File: src/rtl/fetch_unit.sv
// Instruction-fetch stage: owns the PC, reads a combinational instruction memory and
// queues {pc, inst} for decode. Define FETCH_PERF_CNT_EN to add fetch/stall counters.
module fetch_unit #(
  parameter logic [31:0] RESET_PC = 32'h0000_0000,
  parameter int unsigned DEPTH    = 2
) (
  input  logic        clk,
  input  logic        rst,
  output logic [31:0] imem_addr,
  input  logic [31:0] imem_inst,
  input  logic        redirect_valid,
  input  logic [31:0] redirect_pc,
  output logic        out_valid,
  input  logic        out_ready,
  output logic [31:0] out_inst,
  output logic [31:0] out_pc,
  output logic [31:0] out_pc_plus4
`ifdef FETCH_PERF_CNT_EN
  ,
  output logic [31:0] fetch_count,
  output logic [31:0] stall_count
`endif
);

  localparam int unsigned PTR_W = (DEPTH > 1) ? $clog2(DEPTH) : 1;
  localparam int unsigned CNT_W = PTR_W + 1;
  localparam logic [31:0] RESET_PC_ALIGNED = {RESET_PC[31:2], 2'b00};

  logic [31:0]      pc_q, pc_d;
  logic [PTR_W-1:0] rd_q, rd_d;
  logic [PTR_W-1:0] wr_q, wr_d;
  logic [CNT_W-1:0] count_q, count_d;
  logic [31:0]      q_pc_q   [DEPTH];
  logic [31:0]      q_inst_q [DEPTH];

  logic             full_s;
  logic             pop_s;
  logic             push_s;
  logic [31:0]      head_pc_s;
  logic [31:0]      head_inst_s;
  logic             unused_redirect_lsb_s;

  assign unused_redirect_lsb_s = ^redirect_pc[1:0];

  assign imem_addr   = pc_q;
  assign full_s      = (count_q == CNT_W'(DEPTH));
  assign out_valid   = (count_q != {CNT_W{1'b0}});
  assign pop_s       = out_valid & out_ready;
  assign push_s      = ~redirect_valid & (~full_s | pop_s);
  assign head_pc_s   = q_pc_q[rd_q];
  assign head_inst_s = q_inst_q[rd_q];

  // Head entry is presented only while valid; an empty queue shows all zeros.
  always_comb begin
    if (out_valid) begin
      out_pc       = head_pc_s;
      out_inst     = head_inst_s;
      out_pc_plus4 = head_pc_s + 32'd4;
    end else begin
      out_pc       = 32'h0000_0000;
      out_inst     = 32'h0000_0000;
      out_pc_plus4 = 32'h0000_0000;
    end
  end

  // Next-state for PC, pointers and occupancy; a redirect overrides push and pop.
  always_comb begin
    pc_d    = pc_q;
    rd_d    = rd_q;
    wr_d    = wr_q;
    count_d = count_q;
    if (redirect_valid) begin
      pc_d    = {redirect_pc[31:2], 2'b00};
      rd_d    = {PTR_W{1'b0}};
      wr_d    = {PTR_W{1'b0}};
      count_d = {CNT_W{1'b0}};
    end else begin
      if (push_s) begin
        pc_d = pc_q + 32'd4;
        wr_d = wr_q + PTR_W'(1);
      end else begin
        pc_d = pc_q;
        wr_d = wr_q;
      end
      if (pop_s) begin
        rd_d = rd_q + PTR_W'(1);
      end else begin
        rd_d = rd_q;
      end
      case ({push_s, pop_s})
        2'b10:   count_d = count_q + CNT_W'(1);
        2'b01:   count_d = count_q - CNT_W'(1);
        default: count_d = count_q;
      endcase
    end
  end

  // Control state registers.
  always_ff @(posedge clk) begin
    if (rst) begin
      pc_q    <= RESET_PC_ALIGNED;
      rd_q    <= {PTR_W{1'b0}};
      wr_q    <= {PTR_W{1'b0}};
      count_q <= {CNT_W{1'b0}};
    end else begin
      pc_q    <= pc_d;
      rd_q    <= rd_d;
      wr_q    <= wr_d;
      count_q <= count_d;
    end
  end

  // Queue storage: tail write on push.
  always_ff @(posedge clk) begin
    if (rst) begin
      for (int i = 0; i < DEPTH; i++) begin
        q_pc_q[i]   <= 32'h0000_0000;
        q_inst_q[i] <= 32'h0000_0000;
      end
    end else if (push_s) begin
      q_pc_q[wr_q]   <= pc_q;
      q_inst_q[wr_q] <= imem_inst;
    end else begin
      q_pc_q[wr_q]   <= q_pc_q[wr_q];
      q_inst_q[wr_q] <= q_inst_q[wr_q];
    end
  end

`ifdef FETCH_PERF_CNT_EN
  logic [31:0] fetch_count_q;
  logic [31:0] stall_count_q;
  logic        stall_s;

  assign stall_s     = full_s & ~pop_s & ~redirect_valid;
  assign fetch_count = fetch_count_q;
  assign stall_count = stall_count_q;

  // Free-running performance counters, wrapping modulo 2^32.
  always_ff @(posedge clk) begin
    if (rst) begin
      fetch_count_q <= 32'h0000_0000;
      stall_count_q <= 32'h0000_0000;
    end else begin
      fetch_count_q <= push_s  ? fetch_count_q + 32'd1 : fetch_count_q;
      stall_count_q <= stall_s ? stall_count_q + 32'd1 : stall_count_q;
    end
  end
`endif

endmodule

File: config.mk
export PLATFORM = ihp-sg13g2
export DESIGN_NAME = fetch_unit
export DESIGN_NICKNAME = d
export VERILOG_FILES = /design/src/rtl/fetch_unit.sv
export SDC_FILE = /design/constraint.sdc
export NUM_CORES = 1
export LEC_CHECK = 0
export BUFFER_PORTS_ARGS = -buffer_cell sg13g2_buf_2
export CORE_AREA = 20 20 211 214
export DETAILED_ROUTE_END_ITERATION = 12
export DIE_AREA = 0 0 231 234
export PLACE_DENSITY = 0.67
export SKIP_CTS_REPAIR_TIMING = 1
export SYNTH_ARGS = -nofsm -noshare
export SYNTH_HDL_FRONTEND = slang
export SYNTH_SLANG_ARGS = --single-unit
File: constraint.sdc
create_clock -name clk -period 1.65 [get_ports clk]
set_input_delay 0.0825 -clock clk [delete_from_list [all_inputs] [get_ports clk]]
set_output_delay 0.0825 -clock clk [all_outputs]
set_load 0.03 [all_outputs]
==> metrics, run 1 <==
initial DRC count 390; Total GRT Usage 0.0908; final setup margin -0.255 ns; vias in the first global route 8578; status finished, violations left; R2R Setup Slk 0.09 ns; num ports 197; Cell Area, Synth 16200 um2; nets@finish 1674; tap cells 0; max-fanout violation count 1; clock skew 0.00990 ns; clk buf depth 3; Hold Path Sink imem_addr[2]; initial antenna violation count 0; post-synth cell types 37; max-slew violation count 0; Reg2Reg Depth 9; fin crit period 1.90 ns; Worst R2R Start count_q[1]; Net Switching 1.84 mW; Power Density 471 nW/um2; Clock Sinks 159; Design Power 10.5 mW; first-pass GRT wire length 57300 um; DR WL Metal3 17300 um; Port Buffer Count 188; post-layout util 0.617; largest net degree at the start of global routing 17; GP Congestion 0.563; final hold violations 0; First-pass DRT Iterations 5; HP Class in -> reg; clock latency on the worst-skew pair 0.38 ns; CP max stage delay 0.23 ns; final setup TNS -4.19 ns; # setup viols final 26; CP Launch Type register; clock-pin transition on the worst setup and hold timing paths 0.02 ns; hold_ws 0.0525 ns; Max-Cap Viols 0; crit-path leading delay family simple AND/OR/NAND/NOR gates; Comb pwr share 0.078; Seq pwr share 0.525; Net Sw Frac 0.176; layout cell share with drive strength beyond 1 0.191; CTS buffer count 49; register area share after synthesis 0.482; Die Ht 234 um; routed vias/inst 5.41; buffers and inverters on the worst path 4; crit path kind reg -> out; Syn. warnings 1; Cells after Synth 1084; Int Pwr 8.64 mW; # DRC 0; P_leak 1010 nW; via count 8682; Avg Inst Size Synth 14.9 um2; final WL 39000 um; CTS tree built; initial core utilization 0.449; maximum VDD drop 11.5 mV; Final Cycle Share 1.15; slowest stage cell on the critical path and4_2; commonest non-fill, non-tap cell in the layout nand2_1; worst endpoint data arrival time 1.82 ns; hold path depth 3; RSZ-0062 raised after global routing yes; die area 54100 um2; crit end category output pin; H-tree levels 5; Final ANT Viol Nets 0; FMAX 525 MHz; critical path fanouts, max 7; Metal4 wire length 1340 um; clock power share 0.397; Core Box Area 36000 um2; Seq cells post-synth 159; hold_sp rst; wire per inst 24.3 um; width of the die 231 um; Least-Margin Pin Slew 0.305 ns; site row count 50; Metal2 WL 20300 um; most frequent cells in the layout 213 x nand2_1, 209 x buf_2, 159 x tiehi, 158 x dfrbpq_1, 112 x buf_1; P&R area growth vs syn 37.7%; GR Overflow Total 0; Slew HR 0.879; reg2reg end q_inst_q[1][7]; cell chain of the critical path buf_8 -> buf_16 -> nand2b_2 -> o21ai_1 -> buf_1 -> and4_2 -> and4_1 -> mux2_1 -> buf_4; hpwl dp 29900 um; ant diodes 0; CTS root buffer buf_8; Critical Path RT 1.57 ns; violated checks max-fanout violations, negative setup slack
==> tightest hold or removal path, stage by stage <==
cell	delay (ns)
buf_2	0.08
buf_1	0.16
a21oi_1	0.06
==> cell families (layout without fill, tap and decap cells) <==
group	count (synthesis)	count (layout)	share of synthesized area
muxes	21	21	0.0237
other	2	165	0.000899
AOI/OAI and AO/OA	230	230	0.138
DFF	159	159	0.482
buffers and inverters	176	534	0.0817
and+or+nand+nor	457	457	0.238
xor gates and xnor gates	39	39	0.0350
==> routing by layer <==
layer	global-route usage	share of wire	vias up
Metal4	0.000977	0.034	4
Metal5	0	0.00077	-
Metal1	-	-	4614
Metal2	0.218	0.52	3869
Metal3	0.152	0.44	195
==> flip-flops by register name, indices dropped and copies added (netlist names), named ones only <==
register	flops
count_q	2
imem_addr	30
q_inst_q	64
q_pc_q	60
rd_q	1
wr_q	1
==> power groups by stage <==
stage	combinational (mW)	clock, mW	sequential, mW
floorplan	0.399	0	5.56
global placement	0.695	0	5.53
detailed placement	0.702	0	5.54
CTS	0.706	4.21	5.50
global route	0.900	4.38	5.51
finish	0.820	4.16	5.50
==> area by class of cell <==
| class | instances | area [um2] |
|---|---|---|
| clock inverter | 1 | 5.44 |
| inverter | 73 | 397 |
| sequential | 159 | 7790 |
| tie | 165 | 1200 |
| timing repair buffer | 411 | 4280 |
| multi-input combinational | 747 | 7070 |
| clock buffer | 49 | 1500 |
| fill | 1911 | 13800 |
==> worst max path at each step <==
| stage | from | to | slack (ns) | cells past startpoint |
|---|---|---|---|---|
| final | register | out_pc_plus4[26] | -0.25 | 9 |
| after global routing | register | out_pc_plus4[18] | -0.39 | 11 |
| after CTS | register | out_inst[18] | -0.39 | 8 |
| after detailed placement | register | out_inst[18] | 0.02 | 8 |
| after global placement | register | out_inst[18] | 0.03 | 8 |
| after floorplan | register | out_pc_plus4[26] | 0.19 | 9 |
==> cells in the mapped netlist <==
cell / number / share of area
a21o_1: 7 / 0.0055
a21oi_1: 71 / 0.040
a21oi_2: 1 / 0.00090
a22oi_1: 63 / 0.042
and2_1: 35 / 0.020
and2_2: 1 / 0.00067
and3_1: 5 / 0.0039
and3_2: 1 / 0.00079
and4_1: 6 / 0.0054
buf_1: 72 / 0.032
buf_16: 2 / 0.0056
buf_2: 24 / 0.013
buf_4: 3 / 0.0027
buf_8: 2 / 0.0029
dfrbpq_1: 159 / 0.48
inv_1: 73 / 0.025
mux2_1: 20 / 0.022
mux2_2: 1 / 0.0012
nand2_1: 213 / 0.096
nand2b_1: 38 / 0.021
nand2b_2: 3 / 0.0027
nand3_1: 27 / 0.015
nand3b_1: 2 / 0.0016
nand4_1: 22 / 0.015
nor2_1: 48 / 0.022
nor2b_1: 12 / 0.0067
nor3_1: 29 / 0.016
nor3_2: 2 / 0.0020
nor4_1: 8 / 0.0054
nor4_2: 1 / 0.0013
o21ai_1: 88 / 0.049
or3_1: 3 / 0.0024
or4_1: 1 / 0.00090
tiehi: 1 / 0.00045
tielo: 1 / 0.00045
xnor2_1: 23 / 0.021
xor2_1: 16 / 0.014
==> through the flow <==
stage	setup WS [ns]	instances	instance area, um2
after floorplan	0.194	1247	17300
after global routing	-0.394	1605	22200
after CTS	-0.392	1532	20900
after detailed placement	0.0177	1482	19300
after global placement	0.0302	1481	19300
final	-0.255	1605	22200
(Power assumes the default switching activity.)
==> run 2: changes to the inputs <==
--- a/config.mk
+++ b/config.mk
@@ -6,10 +6,12 @@
 export NUM_CORES = 1
 export LEC_CHECK = 0
 export BUFFER_PORTS_ARGS = -buffer_cell sg13g2_buf_2
+export CAP_MARGIN = 15
 export CORE_AREA = 20 20 211 214
+export CTS_CLUSTER_DIAMETER = 60
 export DETAILED_ROUTE_END_ITERATION = 12
 export DIE_AREA = 0 0 231 234
-export PLACE_DENSITY = 0.67
+export PLACE_DENSITY_LB_ADDON = 0.15
 export SKIP_CTS_REPAIR_TIMING = 1
 export SYNTH_ARGS = -nofsm -noshare
 export SYNTH_HDL_FRONTEND = slang
==> run 2 against run 1 <==
The run still ends with max-fanout violations, negative setup slack unresolved. Sequential power about the same. Count of clock-buffer cells in the layout unchanged. Sequential share of layout area down 0.35 points. Register-to-register slack better by 0.06 ns. Via count down 1.8%. Flip-flop and latch count unchanged. Total power about the same. Final area up 1.0%. Combinational power up 0.9%.
==> metrics, run 2 (same netlist as run 1, synthesis figures left out) <==
Reg2Reg Depth 8 (was 9); violated checks max-fanout violations, negative setup slack (unchanged); hpwl dp 30000 um (was 29900 um); # setup viols final 23 (was 26); GP Congestion 0.555 (was 0.563); Slew HR 0.863 (was 0.879); max-slew violation count 0 (unchanged); CTS root buffer buf_8 (unchanged); clock-pin transition on the worst setup and hold timing paths 0.03 ns (was 0.02 ns); First-pass DRT Iterations 4 (was 5); fin crit period 1.95 ns (was 1.90 ns); # DRC 0 (unchanged); Core Box Area 36000 um2 (unchanged); CTS tree built (unchanged); tap cells 0 (unchanged); num ports 197 (unchanged); Port Buffer Count 188 (unchanged); width of the die 231 um (unchanged); initial core utilization 0.449 (unchanged); maximum VDD drop 13.2 mV (was 11.5 mV); final setup margin -0.304 ns (was -0.255 ns); Die Ht 234 um (unchanged); R2R Setup Slk 0.15 ns (was 0.09 ns); site row count 50 (unchanged); RSZ-0062 raised after global routing yes (unchanged); Setup crit end out_pc_plus4[26] (unchanged); Largest register FFs 64 (unchanged); wire per inst 23.8 um (was 24.3 um); Final ANT Viol Nets 0 (unchanged); area of the multi-input gates 7110 um2 (was 7070 um2); critical path fanouts, max 8 (was 7); Power Density 467 nW/um2 (was 471 nW/um2); final hold violations 0 (unchanged); Final Cycle Share 1.18 (was 1.15); Max-Cap Viols 0 (unchanged); Reg with most FFs q_inst_q (unchanged); HP Class in -> reg (unchanged); layout cell share with drive strength beyond 1 0.193 (was 0.191); Total GRT Usage 0.0911 (was 0.0908); post-place setup slack 0.0155 ns (was 0.0177 ns); largest net degree at the start of global routing 17 (unchanged); ant diodes 0 (unchanged); max-fanout violation count 1 (unchanged); Sequential Area 7790 um2 (unchanged); H-tree levels 5 (unchanged); Least-Margin Pin Slew 0.342 ns (was 0.305 ns); status finished, violations left (unchanged); worst endpoint data arrival time 1.87 ns (was 1.82 ns); Cell Area, Placed 19400 um2 (was 19300 um2); initial antenna violation count 0 (unchanged); reg2reg end q_pc_q[1][19] (was q_inst_q[1][7]); P_leak 989 nW (was 1010 nW); vias in the first global route 8782 (was 8578); hold_sp rst (unchanged); first-pass GRT wire length 57800 um (was 57300 um); Fillers 1919 (was 1911); CTS buffer count 49 (unchanged); FMAX 512 MHz (was 525 MHz); clock skew 0.00727 ns (was 0.00990 ns); nets@finish 1682 (was 1674); commonest non-fill, non-tap cell in the layout nand2_1 (unchanged); clk buf depth 3 (unchanged); CP Launch Type register (unchanged); crit path kind reg -> out (unchanged); most frequent cells in the layout 211 x nand2_1, 197 x buf_2, 159 x tiehi, 158 x dfrbpq_1, 121 x buf_1 (was 213 x nand2_1, 209 x buf_2, 159 x tiehi, 158 x dfrbpq_1, 112 x buf_1); die area 54100 um2 (unchanged); clock latency on the worst-skew pair 0.37 ns (was 0.38 ns); routed vias/inst 5.29 (was 5.41); P&R area growth vs syn 39.1% (was 37.7%); Finished Cell Area 22500 um2 (was 22200 um2); final WL 38400 um (was 39000 um); Worst R2R Start count_q[1] (unchanged); GR Overflow Total 0 (unchanged); initial DRC count 339 (was 390); via count 8525 (was 8682); Clock Sinks 159 (unchanged); Critical Path RT 1.57 ns (about the same); crit end category output pin (unchanged)
-- run 2: where the power goes --
part | total, mW | internal [mW] | switching (mW)
sequential | 5.50 | 5.42 | 0.0839
combinational | 0.827 | 0.352 | 0.475
clock | 4.15 | 2.87 | 1.28
total | 10.5 | 8.64 | 1.84
-- run 2: cell type report --
type / instances / area share
clock buffer: 49 / 0.0670
clock inverter: 1 / 0.000242
tie: 165 / 0.0533
sequential: 159 / 0.347
timing repair buffer: 419 / 0.198
inverter: 73 / 0.0177
multi-input combinational: 747 / 0.317
-- run 2: worst min path at each step --
| stage | end | slack [ns] | cells past startpoint |
|---|---|---|---|
| detailed placement | q_inst_q[1][23] | 0.25 | 3 |
| floorplan | q_inst_q[1][0] | 0.18 | 2 |
| finish | rd_q | 0.05 | 3 |
| CTS | q_inst_q[1][23] | -0.15 | 3 |
| global route | rd_q | 0.05 | 3 |
| global placement | q_inst_q[1][17] | 0.25 | 3 |
-- run 2: through the flow --
step | hold slack, ns | util | TNS [ns] | instances | power, mW
global placement | 0.253 | 0.538 | 0 | 1485 | 6.24
floorplan | 0.178 | - | 0 | 1247 | 5.95
global route | 0.0468 | 0.624 | -7.95 | 1613 | 10.8
CTS | -0.150 | 0.580 | -12.05 | 1535 | 10.4
detailed placement | 0.255 | 0.538 | 0 | 1485 | 6.25
finish | 0.0488 | 0.624 | -4.88 | 1613 | 10.5
-- run 2: critical path, stage by stage, from the launching register on --
cell and delay [ns]:
dfrbpq_2 0.24, buf_8 0.11, mux2_1 0.14, and2_2 0.12, and3_2 0.14, and4_2 0.23
and4_1 0.24, mux2_1 0.18, buf_4 0.10
-- run 2: per-layer routing --
layer	vias to the layer above	wire length (um)	global-route usage
Metal2	3774	19600	0.208
Metal1	4612	-	-
Metal4	4	612	0
Metal3	135	18200	0.161
Metal5	-	37	0
==> run 3: changes to the inputs <==
==> constraint.sdc (replaced) <==
create_clock -name clk -period 2.2 [get_ports clk]
set_input_delay 0.11 -clock clk [delete_from_list [all_inputs] [get_ports clk]]
set_output_delay 0.11 -clock clk [all_outputs]
set_load 0.03 [all_outputs]
==> run 3 against run 2 <==
The flow finishes with violations (negative hold slack, max-fanout violations). Flip-flop and latch count did not move. First-iteration DRC count fell by 19%. Clock power fell by 25%. Critical endpoint is now out_pc_plus4[29]. Combinational power fell by 32%. Count of clock-buffer cells in the layout did not move. Sequential power fell by 25%. Critical path type unchanged. Via count fell by 0.96%.
==> metrics, run 3 (same netlist as run 1, synthesis figures left out) <==
tap cells 0 (unchanged); post-layout util 0.600 (was 0.624); Design Power 7.84 mW (was 10.5 mW); Clock Sinks 159 (unchanged); clk buf depth 3 (unchanged); Total GRT Usage 0.0898 (was 0.0911); GR Overflow Total 0 (unchanged); Port Buffer Count 188 (unchanged); num ports 197 (unchanged); # setup viols final 0 (was 23); clock-pin transition on the worst setup and hold timing paths 0.03 ns (about the same); hpwl dp 29300 um (was 30000 um); Slew HR 0.848 (was 0.863); initial DRC count 273 (was 339); site row count 50 (unchanged); crit path kind reg -> out (unchanged); final setup TNS 0 ns (was -4.88 ns); routed vias/inst 5.39 (was 5.29); die area 54100 um2 (unchanged); layout cell share with drive strength beyond 1 0.167 (was 0.193); Reg with most FFs q_inst_q (unchanged); First-pass DRT Iterations 4 (unchanged); FMAX 479 MHz; P_leak 1020 nW (was 989 nW); status finished, violations left (unchanged); nets@finish 1636 (was 1682); Max-Cap Viols 0 (unchanged); fin crit period 2.09 ns; H-tree levels 5 (unchanged); CTS root buffer buf_8 (unchanged); final hold violations 1 (was 0); via count 8443 (was 8525); HP Class in -> reg (unchanged); Final ANT Viol Nets 0 (unchanged); Critical Path RT 2.09 ns (was 1.57 ns); first-pass GRT wire length 56900 um (was 57800 um); most frequent cells in the layout 213 x nand2_1, 197 x buf_2, 159 x dfrbpq_1, 159 x tiehi, 110 x buf_1 (was 211 x nand2_1, 197 x buf_2, 159 x tiehi, 158 x dfrbpq_1, 121 x buf_1); maximum VDD drop 5.70 mV (was 13.2 mV); Die Ht 234 um (unchanged); Core Box Area 36000 um2 (unchanged); GP Congestion 0.554 (was 0.555); initial antenna violation count 0 (unchanged); initial core utilization 0.449 (unchanged); critical path fanouts, max 8 (unchanged); worst endpoint data arrival time 1.98 ns (was 1.87 ns); final WL 37600 um (was 38400 um); wire per inst 24.0 um (was 23.8 um); hold_ws -0.0170 ns (was 0.0488 ns); P&R area growth vs syn 33.7% (was 39.1%); max-fanout violation count 1 (unchanged); CTS tree built (unchanged); Least-Margin Pin Slew 0.382 ns (was 0.342 ns); clock latency on the worst-skew pair 0.37 ns (about the same); Largest register FFs 64 (unchanged); commonest non-fill, non-tap cell in the layout nand2_1 (unchanged); # DRC 0 (unchanged); largest net degree at the start of global routing 17 (unchanged); crit end category output pin (unchanged); max-slew violation count 0 (unchanged); vias in the first global route 8542 (was 8782); CP Launch Type register (unchanged); width of the die 231 um (unchanged); Power Density 363 nW/um2 (was 467 nW/um2); Final Cycle Share 0.950; ant diodes 0 (unchanged); CTS buffer count 49 (unchanged); violated checks negative hold slack, max-fanout violations (was max-fanout violations, negative setup slack); clock skew 0.00683 ns (was 0.00727 ns)
run 3: cell count changes in the layout (fill, tap and decap cells not counted), moves of 2 or more:
cell / change
nor3_2: -6
nor2_2: -2
nand2_2: -2
buf_4: -13
a21oi_2: -2
nand2_1: +2
a21oi_1: +2
nor3_1: +6
nor2_1: +2
buf_1: -11
buf_8: -22
run 3: final cells by class:
cell class	count	area (um2)
clock buffers	49	1500
fillers	1981	14400
multi-input cells	747	7040
tie cells	165	1200
repair buffers	373	3670
flip-flops and latches	159	7790
inverters	73	397
clock inverters	1	5.44
run 3: stage by stage:
step | cells | setup slack, ns | cell area (um2)
CTS | 1494 | 0.00187 | 20500
global placement | 1444 | 0.451 | 19000
floorplan | 1247 | 0.716 | 17300
detailed placement | 1444 | 0.403 | 19000
finish | 1567 | 0.111 | 21600
global route | 1567 | -0.0120 | 21600
run 3: per-layer routing:
metal / routed length, um / vias to the layer above / GRT usage
Metal1: - / 4519 / -
Metal3: 18300 / 104 / 0.159
Metal2: 18900 / 3820 / 0.205
Metal4: 494 / 0 / 0
Metal5: 0 / - / 0
run 3: path summary, 6_finish.rpt:
kind                            cells past startpoint  slack (ns)       startpoint          endpoint
worst max-delay path                                9        0.11         register  out_pc_plus4[29]
worst min-delay path                                3       -0.02        out_ready        count_q[0]
worst max register to register                      7        0.47       count_q[1]   q_inst_q[0][14]
worst min register to register                      2        0.29  q_inst_q[1][29]   q_inst_q[1][29]
run 3: report_power, final:
group	switching [mW]	total [mW]	internal (mW)
Clock	0.976	3.13	2.16
Combinational	0.327	0.561	0.234
Sequential	0.0824	4.15	4.06
run 3: critical path, stage by stage, from the launching register on:
cell and delay [ns]:
dfrbpq_1 0.22, buf_8 0.11, mux2_1 0.19, and2_2 0.15, and3_2 0.16, and4_2 0.27, buf_2 0.13, nand3_1 0.10
mux2_1 0.16, buf_2 0.11
